$ cat config.mk
export PLATFORM = ihp-sg13g2
export DESIGN_NAME = dcache_2way_flat
export DESIGN_NICKNAME = d
export VERILOG_FILES = /design/src/rtl/dcache_2way_if.sv /design/src/rtl/dcache_2way.sv /design/src/flat_wrapper.sv
export SDC_FILE = /design/constraint.sdc
export NUM_CORES = 1
export LEC_CHECK = 0
export BUFFER_PORTS_ARGS = -buffer_cell sg13g2_buf_4
export CORE_MARGIN = 20
export CORE_UTILIZATION = 25
export CTS_CLUSTER_SIZE = 5
export DETAILED_ROUTE_END_ITERATION = 10
export GPL_ROUTABILITY_DRIVEN = 0
export MAX_ROUTING_LAYER = Metal4
export PLACE_DENSITY_LB_ADDON = 0.1
export SETUP_SLACK_MARGIN = 0.1
export SKIP_CTS_REPAIR_TIMING = 1
export SLEW_MARGIN = 15
export SYNTH_ARGS = -nofsm -noshare
export SYNTH_HDL_FRONTEND = slang
export SYNTH_SLANG_ARGS = --single-unit
$ cat constraint.sdc
create_clock -name clock -period 15.53 [get_ports clock]
set_input_delay 0.7765 -clock clock [delete_from_list [all_inputs] [get_ports clock]]
set_output_delay 0.7765 -clock clock [all_outputs]
set_load 0.03 [all_outputs]
$ cat src/rtl/dcache_2way_if.sv
// CPU-side load/store handshake and memory-side block handshake for dcache_2way.
interface dcache_2way_if #(
    parameter int ADDR_W      = 8,
    parameter int BLOCK_BYTES = 4
);
    localparam int OFF_W = $clog2(BLOCK_BYTES);
    localparam int BLK_W = 8 * BLOCK_BYTES;

    logic                    read;
    logic                    write;
    logic [ADDR_W-1:0]       ADDRESS;
    logic [7:0]              WRITEDATA;
    logic [7:0]              READDATA;
    logic                    busywait;
    logic                    mem_read;
    logic                    mem_write;
    logic [ADDR_W-OFF_W-1:0] mem_address;
    logic [BLK_W-1:0]        mem_writedata;
    logic [BLK_W-1:0]        mem_readdata;
    logic                    mem_busywait;

    // Cache view of both handshakes.
    modport slave (
        input  read, write, ADDRESS, WRITEDATA, mem_readdata, mem_busywait,
        output READDATA, busywait, mem_read, mem_write, mem_address, mem_writedata
    );

    // CPU and memory view (the environment driving the cache).
    modport master (
        output read, write, ADDRESS, WRITEDATA, mem_readdata, mem_busywait,
        input  READDATA, busywait, mem_read, mem_write, mem_address, mem_writedata
    );
endinterface

$ cat src/rtl/dcache_2way.sv
// Two-way set-associative write-back/write-allocate data cache with per-set LRU.
// Optional hit/miss statistics are built when DCACHE_STATS_EN is defined.
module dcache_2way #(
    parameter int ADDR_W      = 8,
    parameter int SETS        = 4,
    parameter int BLOCK_BYTES = 4
) (
    input  logic          clock,
    input  logic          reset,
    dcache_2way_if.slave  bus,
    output logic [15:0]   hit_count,
    output logic [15:0]   miss_count
);
    localparam int OFF_W = $clog2(BLOCK_BYTES);
    localparam int IDX_W = $clog2(SETS);
    localparam int TAG_W = ADDR_W - IDX_W - OFF_W;
    localparam int BLK_W = 8 * BLOCK_BYTES;

    typedef enum logic [1:0] {
        S_IDLE      = 2'd0,
        S_WRITEBACK = 2'd1,
        S_FETCH     = 2'd2,
        S_REFILL    = 2'd3
    } state_t;

    state_t                              state_q, state_d;
    logic [SETS-1:0][1:0]                valid_q, valid_d;
    logic [SETS-1:0][1:0]                dirty_q, dirty_d;
    logic [SETS-1:0][1:0][TAG_W-1:0]     tag_q, tag_d;
    logic [SETS-1:0][1:0][BLK_W-1:0]     data_q, data_d;
    logic [SETS-1:0]                     lru_q, lru_d;
    logic                                victim_q, victim_d;

    logic [TAG_W-1:0] addr_tag_s;
    logic [IDX_W-1:0] addr_idx_s;
    logic [OFF_W-1:0] addr_off_s;
    logic             req_s;
    logic             hit0_s;
    logic             hit1_s;
    logic             hit_s;
    logic             hit_way_s;
    logic             victim_sel_s;
    logic             idle_hit_s;
    logic             idle_miss_s;

    assign addr_tag_s   = bus.ADDRESS[ADDR_W-1 -: TAG_W];
    assign addr_idx_s   = bus.ADDRESS[OFF_W +: IDX_W];
    assign addr_off_s   = bus.ADDRESS[OFF_W-1:0];
    assign req_s        = bus.read | bus.write;
    assign hit0_s       = valid_q[addr_idx_s][0] && (tag_q[addr_idx_s][0] == addr_tag_s);
    assign hit1_s       = valid_q[addr_idx_s][1] && (tag_q[addr_idx_s][1] == addr_tag_s);
    assign hit_s        = hit0_s | hit1_s;
    assign hit_way_s    = hit0_s ? 1'b0 : 1'b1;
    assign victim_sel_s = !valid_q[addr_idx_s][0] ? 1'b0 :
                          !valid_q[addr_idx_s][1] ? 1'b1 : lru_q[addr_idx_s];
    assign idle_hit_s   = (state_q == S_IDLE) && req_s && hit_s;
    assign idle_miss_s  = (state_q == S_IDLE) && req_s && !hit_s;

    // State register.
    always_ff @(posedge clock or posedge reset) begin
        if (reset) begin
            state_q <= S_IDLE;
        end else begin
            state_q <= state_d;
        end
    end

    // Next-state logic.
    always_comb begin
        state_d = state_q;
        case (state_q)
            S_IDLE: begin
                if (idle_miss_s) begin
                    if (valid_q[addr_idx_s][victim_sel_s] && dirty_q[addr_idx_s][victim_sel_s]) begin
                        state_d = S_WRITEBACK;
                    end else begin
                        state_d = S_FETCH;
                    end
                end else begin
                    state_d = S_IDLE;
                end
            end
            S_WRITEBACK: begin
                if (!bus.mem_busywait) begin
                    state_d = S_FETCH;
                end else begin
                    state_d = S_WRITEBACK;
                end
            end
            S_FETCH: begin
                if (!bus.mem_busywait) begin
                    state_d = S_REFILL;
                end else begin
                    state_d = S_FETCH;
                end
            end
            S_REFILL: state_d = S_IDLE;
            default:  state_d = S_IDLE;
        endcase
    end

    // Output decode: memory requests come straight from the registered state.
    always_comb begin
        bus.mem_read      = 1'b0;
        bus.mem_write     = 1'b0;
        bus.mem_address   = '0;
        bus.mem_writedata = '0;
        case (state_q)
            S_WRITEBACK: begin
                bus.mem_write     = 1'b1;
                bus.mem_address   = {tag_q[addr_idx_s][victim_q], addr_idx_s};
                bus.mem_writedata = data_q[addr_idx_s][victim_q];
            end
            S_FETCH: begin
                bus.mem_read    = 1'b1;
                bus.mem_address = {addr_tag_s, addr_idx_s};
            end
            default: begin
                bus.mem_read  = 1'b0;
                bus.mem_write = 1'b0;
            end
        endcase
        bus.busywait = req_s && !((state_q == S_IDLE) && hit_s);
        if (hit_s) begin
            bus.READDATA = data_q[addr_idx_s][hit_way_s][{addr_off_s, 3'b000} +: 8];
        end else begin
            bus.READDATA = 8'h00;
        end
    end

    // Array updates: store merge and LRU on hits, block install at fetch completion.
    always_comb begin
        valid_d  = valid_q;
        dirty_d  = dirty_q;
        tag_d    = tag_q;
        data_d   = data_q;
        lru_d    = lru_q;
        victim_d = victim_q;
        if (idle_miss_s) begin
            victim_d = victim_sel_s;
        end else begin
            victim_d = victim_q;
        end
        if (idle_hit_s) begin
            lru_d[addr_idx_s] = ~hit_way_s;
            if (bus.write) begin
                data_d[addr_idx_s][hit_way_s][{addr_off_s, 3'b000} +: 8] = bus.WRITEDATA;
                dirty_d[addr_idx_s][hit_way_s] = 1'b1;
            end else begin
                dirty_d[addr_idx_s][hit_way_s] = dirty_q[addr_idx_s][hit_way_s];
            end
        end else if ((state_q == S_FETCH) && !bus.mem_busywait) begin
            data_d[addr_idx_s][victim_q]  = bus.mem_readdata;
            tag_d[addr_idx_s][victim_q]   = addr_tag_s;
            valid_d[addr_idx_s][victim_q] = 1'b1;
            dirty_d[addr_idx_s][victim_q] = 1'b0;
            lru_d[addr_idx_s]             = ~victim_q;
        end else begin
            lru_d = lru_q;
        end
    end

    // Cache array registers.
    always_ff @(posedge clock or posedge reset) begin
        if (reset) begin
            valid_q  <= '0;
            dirty_q  <= '0;
            tag_q    <= '0;
            data_q   <= '0;
            lru_q    <= '0;
            victim_q <= 1'b0;
        end else begin
            valid_q  <= valid_d;
            dirty_q  <= dirty_d;
            tag_q    <= tag_d;
            data_q   <= data_d;
            lru_q    <= lru_d;
            victim_q <= victim_d;
        end
    end

`ifdef DCACHE_STATS_EN
    logic [15:0] hit_cnt_q, hit_cnt_d;
    logic [15:0] miss_cnt_q, miss_cnt_d;
    logic        miss_pend_q, miss_pend_d;

    // The hit that finishes a miss is not counted as a hit.
    always_comb begin
        hit_cnt_d   = hit_cnt_q;
        miss_cnt_d  = miss_cnt_q;
        miss_pend_d = miss_pend_q;
        if (idle_hit_s) begin
            miss_pend_d = 1'b0;
            if (!miss_pend_q && (hit_cnt_q != 16'hFFFF)) begin
                hit_cnt_d = hit_cnt_q + 16'd1;
            end else begin
                hit_cnt_d = hit_cnt_q;
            end
        end else if (idle_miss_s) begin
            miss_pend_d = 1'b1;
            if (miss_cnt_q != 16'hFFFF) begin
                miss_cnt_d = miss_cnt_q + 16'd1;
            end else begin
                miss_cnt_d = miss_cnt_q;
            end
        end else begin
            miss_pend_d = miss_pend_q;
        end
    end

    // Statistics registers.
    always_ff @(posedge clock or posedge reset) begin
        if (reset) begin
            hit_cnt_q   <= 16'd0;
            miss_cnt_q  <= 16'd0;
            miss_pend_q <= 1'b0;
        end else begin
            hit_cnt_q   <= hit_cnt_d;
            miss_cnt_q  <= miss_cnt_d;
            miss_pend_q <= miss_pend_d;
        end
    end

    assign hit_count  = hit_cnt_q;
    assign miss_count = miss_cnt_q;
`else
    assign hit_count  = 16'd0;
    assign miss_count = 16'd0;
`endif

endmodule
$ cat src/flat_wrapper.sv
// flat-port wrapper written by rule: the top's interface ports become plain ports
module dcache_2way_flat 
#(
    parameter int ADDR_W      = 8,
    parameter int SETS        = 4,
    parameter int BLOCK_BYTES = 4
)
  (clock, reset, hit_count, miss_count, bus_read, bus_write, bus_ADDRESS, bus_WRITEDATA, bus_mem_readdata, bus_mem_busywait, bus_READDATA, bus_busywait, bus_mem_read, bus_mem_write, bus_mem_address, bus_mem_writedata);
  dcache_2way_if #(.ADDR_W(ADDR_W), .BLOCK_BYTES(BLOCK_BYTES)) bus_i ();
  input  logic clock;
  input  logic reset;
  output logic [15:0] hit_count;
  output logic [15:0] miss_count;
  input wire logic [$bits(bus_i.read)-1:0] bus_read;
  input wire logic [$bits(bus_i.write)-1:0] bus_write;
  input wire logic [$bits(bus_i.ADDRESS)-1:0] bus_ADDRESS;
  input wire logic [$bits(bus_i.WRITEDATA)-1:0] bus_WRITEDATA;
  input wire logic [$bits(bus_i.mem_readdata)-1:0] bus_mem_readdata;
  input wire logic [$bits(bus_i.mem_busywait)-1:0] bus_mem_busywait;
  output wire logic [$bits(bus_i.READDATA)-1:0] bus_READDATA;
  output wire logic [$bits(bus_i.busywait)-1:0] bus_busywait;
  output wire logic [$bits(bus_i.mem_read)-1:0] bus_mem_read;
  output wire logic [$bits(bus_i.mem_write)-1:0] bus_mem_write;
  output wire logic [$bits(bus_i.mem_address)-1:0] bus_mem_address;
  output wire logic [$bits(bus_i.mem_writedata)-1:0] bus_mem_writedata;
  assign bus_i.read = bus_read;
  assign bus_i.write = bus_write;
  assign bus_i.ADDRESS = bus_ADDRESS;
  assign bus_i.WRITEDATA = bus_WRITEDATA;
  assign bus_i.mem_readdata = bus_mem_readdata;
  assign bus_i.mem_busywait = bus_mem_busywait;
  assign bus_READDATA = bus_i.READDATA;
  assign bus_busywait = bus_i.busywait;
  assign bus_mem_read = bus_i.mem_read;
  assign bus_mem_write = bus_i.mem_write;
  assign bus_mem_address = bus_i.mem_address;
  assign bus_mem_writedata = bus_i.mem_writedata;
  dcache_2way #(.ADDR_W(ADDR_W), .SETS(SETS), .BLOCK_BYTES(BLOCK_BYTES)) u_core (.clock(clock), .reset(reset), .bus(bus_i), .hit_count(hit_count), .miss_count(miss_count));
endmodule
==> results.md, run 1 <==
- Routed WL: 109000 µm
- Die area: 0.172 mm²
- First-pass GRT wire length: 152000 µm
- Yosys reg bits: about 310
- Core area: 0.139 mm²
- Worst reg2reg setup slack: around 12 ns
- Post-DP HPWL: 84300 µm
- Crit path required time: 14.75 ns
- Clock transition at the registers of the reported paths: 0.02 ns
- Max Slew Vio Count: 0
- Diode count: 0
- Die H: 415 µm
- Largest net degree at the start of global routing: 17
- Initial antenna violation count: 0
- Via count of the routed design: about 15000
- Chip width: 415 µm
- Startpoint types: input port
- Max-fanout violation count: 1
- Net Switching: around 770 µW
- Sequential fraction of design power: 0.464
- Post-layout minimum cycle time: 4.20 ns
- F_max: about 240 MHz
- Critical path's slowest cell: buf_1
- Ys Warns: 1
- Data arrival, critical path: 3.42 ns
- CTS H-tree depth: 4
- Final setup fails: 0
- Worst path depth: 10
- Synth top area cells: dfrbpq_1, mux2_1, mux4_1
- Peak supply drop: roughly 1.6 mV
- Hold Crit Start: u_core.lru_q[2]
- Setup TNS: 0 ns
- WHS Path Cells: 2
- Most frequent CP cell: buf_1
- Vias/cell: 7.34
- Min-delay worst type: reg -> reg
- Total CTS buffers: 80
- Yosys top cell by area: dfrbpq_1
- CTS sink cnt: roughly 310
- Clock Skew: 0.0419 ns
- Post-Layout Cell Count: 2072
- CTS tree: done
- Clock insertion delay at the later pin of the skew report: between 0.3 and 0.4 ns
- Buffers on Ports: about 100
- Final ANT Viol Nets: 0
- Root Driver: buf_16
- Sequential area share after synthesis: 0.434
- Crit path cell chain: buf_4 -> buf_1 -> buf_1 -> buf_1 -> buf_1 -> mux4_1 -> mux4_1 -> nand2_1 -> a21oi_1 -> buf_4
- Family with the most delay on the worst path: buffers and inverters
- Nets: approximately 2100
- Wire per inst: 52.8 µm
- First-pass DRT Iterations: 5
- Overall power: 3260 µW
- GR Overflow Total: 0
- Most numerous cell in the Yosys netlist: dfrbpq_1
- Netlist cell types: 32
- Final Hold Fails: 0
- Post-layout util: 0.282
- Synth Cell Area: 0.0351 mm²
- Critical Path Sink Type: output port
- Max_cap viols: 0
- Post-route design area: 0.0391 mm²
- Crit Path Category: in -> out
- Commonest cells post-synth: dfrbpq_1, o21ai_1, mux2_1
- Reg2reg end: u_core.data_q[18]
- Violations in the final reports: max-fanout violations
- Top_reg_cell synth: dfrbpq_1
- TAP cells: 0
- Max FO, Critical Path: 8
- Top-area cell type share of the netlist area: 0.434
- Combinational share of power: 0.201
- Post-DP Area: around 0.035 mm²
- Pwr/cell area: 83.3 mW/mm²
- CP Buf/Inv Count: 6
- Initial DRC Count: around 700
- Row count: 98
- Mapped Cells: 1940
- Clock tree buffer depth: 3
- Status: finished, violations left
- Top-Level Pins: 134
- Fin crit share: 0.270
- Clock power share: 0.335
- Net Sw Frac: 0.236
- Internal Power: between 2000 and 2500 µW
- Leakage: 6.47 µW
- Share of layout cells above drive strength 1: 0.0936
- Avg Synthesized Cell Area: 18.1 µm²
- Hold EP: u_core.lru_q[2]
- RR Startpoint: u_core.tag_q[9]
- Initial Util: 0.253
- Placed cells: approximately 2000
- Rel. slew slack: 0.575
- RSZ-0062 raised after global routing: no
- Post-route DRC: 0
- Slew @ Worst Pin: 1.07 ns
- R2R depth: 12
- Synth-to-layout area growth: 11.5%
- Vias in the first global route: 16400
- Critical Path Max Stage Delay: 0.47 ns
- GRT Overall Usage: 0.113
power by group through the flow:
stage	logic, µW	registers [µW]	clock network [µW]
after floorplan	487	1500	0
after global routing	716	1530	1140
final	657	1510	1090
after CTS	660	1510	1090
after global placement	657	1520	0
after detailed placement	655	1520	0
worst max path at each step:
stage	startpoint	endpoint	slack (ns)
floorplan	reset	u_core.data_q[0]	9.30
global placement	bus_ADDRESS[2]	bus_READDATA[3]	11.30
detailed placement	bus_ADDRESS[2]	bus_READDATA[3]	11.30
CTS	bus_ADDRESS[2]	bus_READDATA[3]	11.28
global route	bus_ADDRESS[2]	bus_READDATA[4]	11.13
finish	bus_ADDRESS[2]	bus_READDATA[3]	11.33
routing by layer:
metal   part of all wire  routed length (µm)  vias up  global-route usage
Metal3              0.50               54300      249               0.148
Metal5                 0                   0        -                   -
Metal2              0.49               53400     7648               0.184
Metal4             0.015                1600        0            0.000243
Metal1                 -                   -     7315                   -
state kept, by name (all words and copies together) (netlist names):
| name | cells |
|---|---|
| u_core.state_q | 2 |
| u_core.lru_q | 4 |
| u_core.valid_q | 8 |
| u_core.victim_q | 1 |
| u_core.data_q | 256 |
| u_core.dirty_q | 8 |
| u_core.tag_q | 32 |
worst register-to-register path, delay by kind of cell (launching register included):
family | cells | stage delay [ns]
buffers and inverters | 5 | 1.04
AO/OA/AOI/OAI | 2 | 0.86
multiplexers | 2 | 0.50
XOR/XNOR | 1 | 0.23
AND/OR/NAND/NOR | 2 | 0.23
flip-flops | 1 | 0.18
kinds of logic (layout without fill, tap and decap cells):
kind of cell	after synthesis	count (layout)	synth area share
flops	311	311	0.434
xor+xnor	8	8	0.00331
buf+inv	327	428	0.0878
mux	377	377	0.248
other cells	1	32	0.000207
compound gates	394	394	0.105
simple gates	522	522	0.122
area by class of cell:
type / count / area, µm²
tie: 32 / 232
inverter: 29 / 158
fill: 9185 / 99600
clock buffer: 82 / 3700
sequential: 311 / 15200
clock inverter: 1 / 5.44
multi-input combinational: 1301 / 16800
timing repair buffer: 316 / 3030
cells in the final DEF (no fill, tap or decap), types with 4 or more instances in the layout:
master	n
a21o_1	6
a21oi_1	67
a21oi_2	5
a221oi_1	9
and2_1	15
buf_1	215
buf_16	81
buf_4	101
dfrbpq_1	311
inv_1	30
mux2_1	284
mux4_1	93
nand2_1	253
nand2b_1	47
nand3_1	75
nand4_1	5
nor2_1	51
nor2b_1	10
nor3_1	19
nor3_2	4
o21ai_1	305
or2_1	21
or3_1	16
tielo	32
xnor2_1	4
xor2_1	4
per-stage QoR:
step / worst slack (ns) / hold slack (ns)
after floorplan: 9.30 / 0.261
after global placement: 11.30 / 0.275
after detailed placement: 11.30 / 0.276
after CTS: 11.28 / 0.284
after global routing: 11.13 / 0.301
final: 11.33 / 0.284
No activity file was read; power rests on OpenSTA's default activity.
==> run 2, diff against run 1 <==
- clock period: 15.53 -> 4.1 ns (I/O delays scaled with it)
==> run 2 against run 1 <==
  * The run still ends with max-fanout violations unresolved
  * Critical path type unchanged
  * Setup slack got worse by 10 ns
  * Highest routed layer unchanged
  * Utilization is 0.093 points higher
  * Non-clock buffer count increased by 16
  * First-iteration DRC count grew 13%
  * Largest power group unchanged
  * Clock power rose to 3.8 times the previous value
  * Global-route usage decreased by 0.083 points
  * Routed wire length decreased by 0.58%
==> results.md, run 2 (synthesis results as in run 1) <==
- Buffers on Ports: 101
- Violations in the final reports: max-fanout violations
- Overall power: around 12000 µW
- Largest regs: u_core.data_q x256, u_core.tag_q x32
- Row count: between 90 and 100
- Filler Cell Count: between 9000 and 10000
- Root Driver: buf_16
- Clock tree buffer depth: 3
- Max_cap viols: 0
- Clock power share: 0.334
- Top-Level Pins: 134
- Share of layout cells above drive strength 1: 0.0963
- Pwr/cell area: 313 mW/mm²
- Status: finished, violations left
- Commonest non-fill, non-tap cell in the layout: dfrbpq_1
- Internal Power: 9400 µW
- Net Switching: 2900 µW
- Nets: 2140
- TAP cells: 0
- Net Sw Frac: 0.235
- Wire per inst: 52.0 µm
- Clock Skew: around 0.011 ns
- First-pass DRT Iterations: 4
- Family with the most delay on the worst path: buffers and inverters
- Crit path required time: roughly 3.9 ns
- First-pass GRT wire length: between 150000 and 200000 µm
- Clock transition at the registers of the reported paths: 0.02 ns
- WL Metal4: between 2000 and 3000 µm
- Fin crit share: 0.736
- Critical Path Max Stage Delay: ~0.46 ns
- Post-route DRC: 0
- Combinational share of power: 0.202
- CP Buf/Inv Count: 6
- Crit Path Category: in -> out
- Die area: 0.172 mm²
- Critical path's slowest cell: buf_1
- Initial Util: 0.253
- Startpoint types: input port
- Post-DP HPWL: 84200 µm
- Post-layout minimum cycle time: 3.02 ns
- Most frequent cells in the layout: dfrbpq_1, o21ai_1, mux2_1, nand2_1, buf_1
- Crit path cell chain: buf_4 -> buf_1 -> buf_1 -> buf_1 -> buf_1 -> mux4_1 -> mux4_1 -> nand2_1 -> a21oi_1 -> buf_4
- Sequential fraction of design power: 0.464
- Max-fanout violation count: 1
- F_max: 331 MHz
- Clock insertion delay at the later pin of the skew report: approximately 0.33 ns
- Slew @ Worst Pin: 1.22 ns
- Max reg flops: around 260
- Peak supply drop: 3.51 mV
- Min-delay worst type: in -> reg
- Core area: about 0.14 mm²
- GRT Overall Usage: 0.113
- Die H: 415 µm
- Largest net degree at the start of global routing: 17
- Final Hold Fails: 0
- Chip width: 415 µm
- CTS tree: done
- CTS sink cnt: slightly above 300
- GR Overflow Total: 0
- Vias in the first global route: 16100
- Vias/cell: 7.27
- WL Metal2: 51000 µm
- Initial DRC Count: approximately 800
- Diode count: 0
- Via count of the routed design: about 15000
- Setup TNS: 0 ns
- RSZ-0062 raised after global routing: no
- Initial antenna violation count: 0
- Leakage: roughly 6.5 µW
- Final setup fails: 0
- Metal3 wire length: 54900 µm
- Routed WL: between 100000 and 150000 µm
- Max FO, Critical Path: 8
- Max Slew Vio Count: 0
- Critical Path Sink Type: output port
- Rel. slew slack: 0.512
- Most frequent CP cell: buf_1
- Top reg by flops: u_core.data_q
- Total CTS buffers: 80
- Synth-to-layout area growth: 11.9%
- CTS H-tree depth: 4
- Final ANT Viol Nets: 0
- Data arrival, critical path: 2.81 ns
[run 2: cell count changes in the layout (fill, tap and decap cells not counted)]
cell | previous run | this run
inv_1 | 30 | 29
buf_2 | 0 | 6
inv_2 | 0 | 1
buf_1 | 215 | 225
[run 2: final cells by class]
type / count / area, µm² / share of cell area
tie: 32 / 232 / 0.00591
sequential: 311 / 15200 / 0.388
clock inverter: 1 / 5.44 / 0.000139
timing repair buffer: 332 / 3150 / 0.0803
multi-input combinational: 1301 / 16800 / 0.427
inverter: 29 / 160 / 0.00407
clock buffer: 82 / 3700 / 0.0942
[run 2: power groups by stage]
stage	combinational (µW)	clock [µW]	sequential, µW
3_5_place_dp	2490	0	5740
5_1_grt	2710	4280	5770
6_report	2490	4110	5700
4_1_cts	2500	4140	5710
2_1_floorplan	1840	0	5630
3_3_place_gp	2490	0	5740
[run 2: per-layer routing]
metal | part of all wire | vias up | track usage
Metal1 | - | 7352 | -
Metal2 | 0.47 | 7509 | 0.178
Metal3 | 0.51 | 317 | 0.149
Metal4 | 0.026 | 0 | 0.00236
Metal5 | 0 | - | -
[run 2: worst paths after layout]
check                                  start                 end  slack [ns]  cells after the start
setup reg to reg            u_core.tag_q[25]  u_core.data_q[226]        1.29                      6
min in group asynchronous              reset   u_core.data_q[17]        0.21                      2
setup / recovery              bus_ADDRESS[2]     bus_READDATA[1]        1.08                     10
hold reg to reg            u_core.valid_q[1]   u_core.valid_q[1]        0.28                      1
hold / removal                bus_ADDRESS[4]    u_core.tag_q[20]        0.09                      2
max in group asynchronous              reset   u_core.data_q[91]        2.63                      7
[run 2: per-stage QoR]
step	hold WS, ns	instance area [µm²]	worst slack, ns	cells	util
after floorplan	0.261	35300	1.04	1971	-
after global placement	0.275	35600	0.895	2005	0.256
after detailed placement	0.279	35600	0.884	2005	0.256
after CTS	0.0250	39300	0.973	2088	0.283
after global routing	0.0122	39300	0.829	2088	0.283
final	0.0939	39300	1.08	2088	0.283
==> run 3, diff against run 2 <==
- ABC_AREA: unset -> 1
- clock period: 4.1 -> 2.71 ns (I/O delays scaled with it)
==> run 3 against run 2 <==
  * The run still ends with max-fanout violations unresolved
  * Combinational power increased by 41%
  * Routed wire length increased by 13%
  * Count of clock-buffer cells in the layout unchanged
  * Sequential power increased by 53%
  * Clock power increased by 52%
  * Largest cell class unchanged
==> results.md, run 3 <==
- Post-route design area: 0.0413 mm²
- F_max: 394 MHz
- Crit path required time: 2.57 ns
- Chip width: 421 µm
- Avg Synthesized Cell Area: 13.7 µm²
- Initial DRC Count: between 1000 and 1500
- Rel. slew slack: 0.780
- CTS H-tree depth: 4
- Sequential fraction of design power: 0.471
- Vias in the first global route: 20400
- Die area: between 0.15 and 0.2 mm²
- Post-DP HPWL: 97000 µm
- Hold_ws: 0.0376 ns
- Clock Skew: 0.00959 ns
- Synth-to-layout area growth: 13.5%
- Worst reg2reg setup slack: 0.43 ns
- Final Hold Fails: 0
- Pwr/cell area: 447 mW/mm²
- Min-delay worst type: in -> reg
- Total CTS buffers: 80
- Most frequent cells in the layout: nand2_1, o21ai_1, dfrbpq_1, buf_1, a22oi_1
- Combinational share of power: 0.191
- Overall power: about 18000 µW
- CP startpoint: bus_ADDRESS[3]
- Final setup fails: 0
- Slew @ Worst Pin: 0.552 ns
- Metal3 wire length: 57600 µm
- Largest regs: u_core.data_q x256, u_core.tag_q x32
- Max_cap viols: 0
- Net Sw Frac: 0.255
- Max Slew Vio Count: 0
- Net Switching: 4700 µW
- Clock transition at the registers of the reported paths: 0.02 ns
- Post-DP Area: about 0.037 mm²
- Initial Util: 0.252
- First-pass DRT Iterations: 5
- WL Metal4: slightly below 4000 µm
- Vias/cell: around 6.8
- RR Startpoint: u_core.tag_q[21]
- Clock power share: 0.338
- Core area: 0.144 mm²
- Root Driver: buf_16
- Clock tree buffer depth: 3
- Peak supply drop: between 7 and 8 mV
- Buffers on Ports: 101
- Setup TNS: 0 ns
- Data arrival, critical path: 2.41 ns
- Violations in the final reports: max-fanout violations
- TAP cells: 0
- Via count of the routed design: 19900
- Diode count: 0
- CTS sink cnt: 311
- Row count: 100
- Largest net degree at the start of global routing: 17
- Yosys top cell by area: dfrbpq_1
- R2R depth: 19
- Most numerous cell in the Yosys netlist: nand2_1
- Reg2reg end: u_core.data_q[145]
- Worst setup path end: bus_READDATA[7]
- Sequential area share after synthesis: 0.419
- Crit Path Category: in -> out
- Leakage: 6.61 µW
- Commonest cells post-synth: nand2_1, o21ai_1, dfrbpq_1
- Top-area cell type share of the netlist area: 0.419
- Internal Power: 13800 µW
- Max FO, Critical Path: 8
- RSZ-0062 raised after global routing: yes
- Share of layout cells above drive strength 1: 0.129
- Post-route DRC: 0
- Routed WL: 122000 µm
- Clock insertion delay at the later pin of the skew report: 0.34 ns
- Fin crit share: 0.938
- Post-layout util: 0.287
- Mapped Cells: 2649
- Post-layout minimum cycle time: ~2.5 ns
- Status: finished, violations left
- GR Overflow Total: 0
- Wire per inst: ~42 µm
- Synth Cell Area: 0.0364 mm²
- Critical Path Sink Type: output port
- Commonest non-fill, non-tap cell in the layout: nand2_1
- First-pass GRT wire length: 172000 µm
- GRT Overall Usage: 0.122
- Yosys reg bits: about 310
- Final ANT Viol Nets: 0
- Synth top area cells: dfrbpq_1, nand2_1, o21ai_1
- Max-fanout violation count: 1
- Ys Warns: 1
- Top reg by flops: u_core.data_q
- WL Metal2: 60900 µm
- Top_reg_cell synth: dfrbpq_1
- Top-Level Pins: 134
- CTS tree: done
- Die H: 421 µm
- Max reg flops: around 260
- Netlist cell types: 32
- Initial antenna violation count: 0
- Nets: 2989
- Startpoint types: input port
==> run 3: changes by cell type in the layout (fill, tap and decap cells not counted), moves of 30 or more <==
cell	before	now
nand3_1	75	122
nor2_1	51	211
mux4_1	93	0
inv_1	29	117
nand2_2	0	98
mux2_1	284	3
buf_1	225	310
and2_1	15	57
buf_2	6	36
o21ai_1	305	347
nand2_1	253	610
a22oi_1	2	252
==> run 3: routing by layer <==
layer   part of all wire  vias up  GRT usage
Metal3              0.47      524      0.150
Metal1                 -     9640          -
Metal5                 0        -          -
Metal2              0.50     9726      0.207
Metal4             0.031        0    0.00155
==> run 3: cell families after synthesis <==
| family | share of synthesized area |
|---|---|
| AND/OR/NAND/NOR | 0.261 |
| AO/OA/AOI/OAI | 0.197 |
| buffers and inverters | 0.119 |
| flip-flops | 0.419 |
| XOR/XNOR | 0.00200 |
| multiplexers | 0.00150 |
| other | 0.000200 |
==> run 3: final cells by class <==
cell class              instances  area (µm²)
multi-input cells            1914       16900
flip-flops and latches        311       15200
repair buffers                471        4500
inverters                     126         748
fillers                      9901      103000
clock inverters                 1        5.44
clock buffers                  82        3700
tie cells                      32         232
==> run 3: metrics by stage <==
stage               instances  setup WS, ns
global placement         2844        0.0381
finish                   2937         0.169
CTS                      2928        0.0212
detailed placement       2845        0.0274
floorplan                2680         0.951
global route             2937        0.0576
==> run 3: worst min-delay path by stage <==
| stage | slack, ns | depth (start not counted) | to | startpoint |
|---|---|---|---|---|
| final | 0.04 | 3 | u_core.data_q[209] | bus_mem_readdata[17] |
| after global placement | 0.28 | 1 | u_core.valid_q[6] | u_core.valid_q[6] |
| after global routing | 0.001 | 5 | u_core.data_q[203] | bus_mem_readdata[11] |
| after CTS | -0.03 | 3 | u_core.data_q[210] | bus_mem_readdata[18] |
| after detailed placement | 0.28 | 1 | u_core.valid_q[6] | u_core.valid_q[6] |
| after floorplan | 0.26 | 1 | u_core.valid_q[2] | u_core.valid_q[2] |
==> run 3: power groups by stage <==
stage | clock network [µW] | registers (µW) | logic [µW]
2_1_floorplan | 0 | 8540 | 2380
3_3_place_gp | 0 | 8770 | 3490
3_5_place_dp | 0 | 8740 | 3490
4_1_cts | 6270 | 8700 | 3500
5_1_grt | 6490 | 8800 | 3920
6_report | 6240 | 8700 | 3520
==> run 3: worst max-delay path: stages <==
cell      delay [ns]
buf_4           0.09
buf_2           0.13
nor2_2          0.11
buf_1           0.14
buf_1           0.20
buf_2           0.19
a22oi_1         0.17
inv_1           0.06
a221oi_1        0.34
nor2_1          0.15
nor4_2          0.28
buf_1           0.19
a21oi_1         0.09
buf_4           0.11
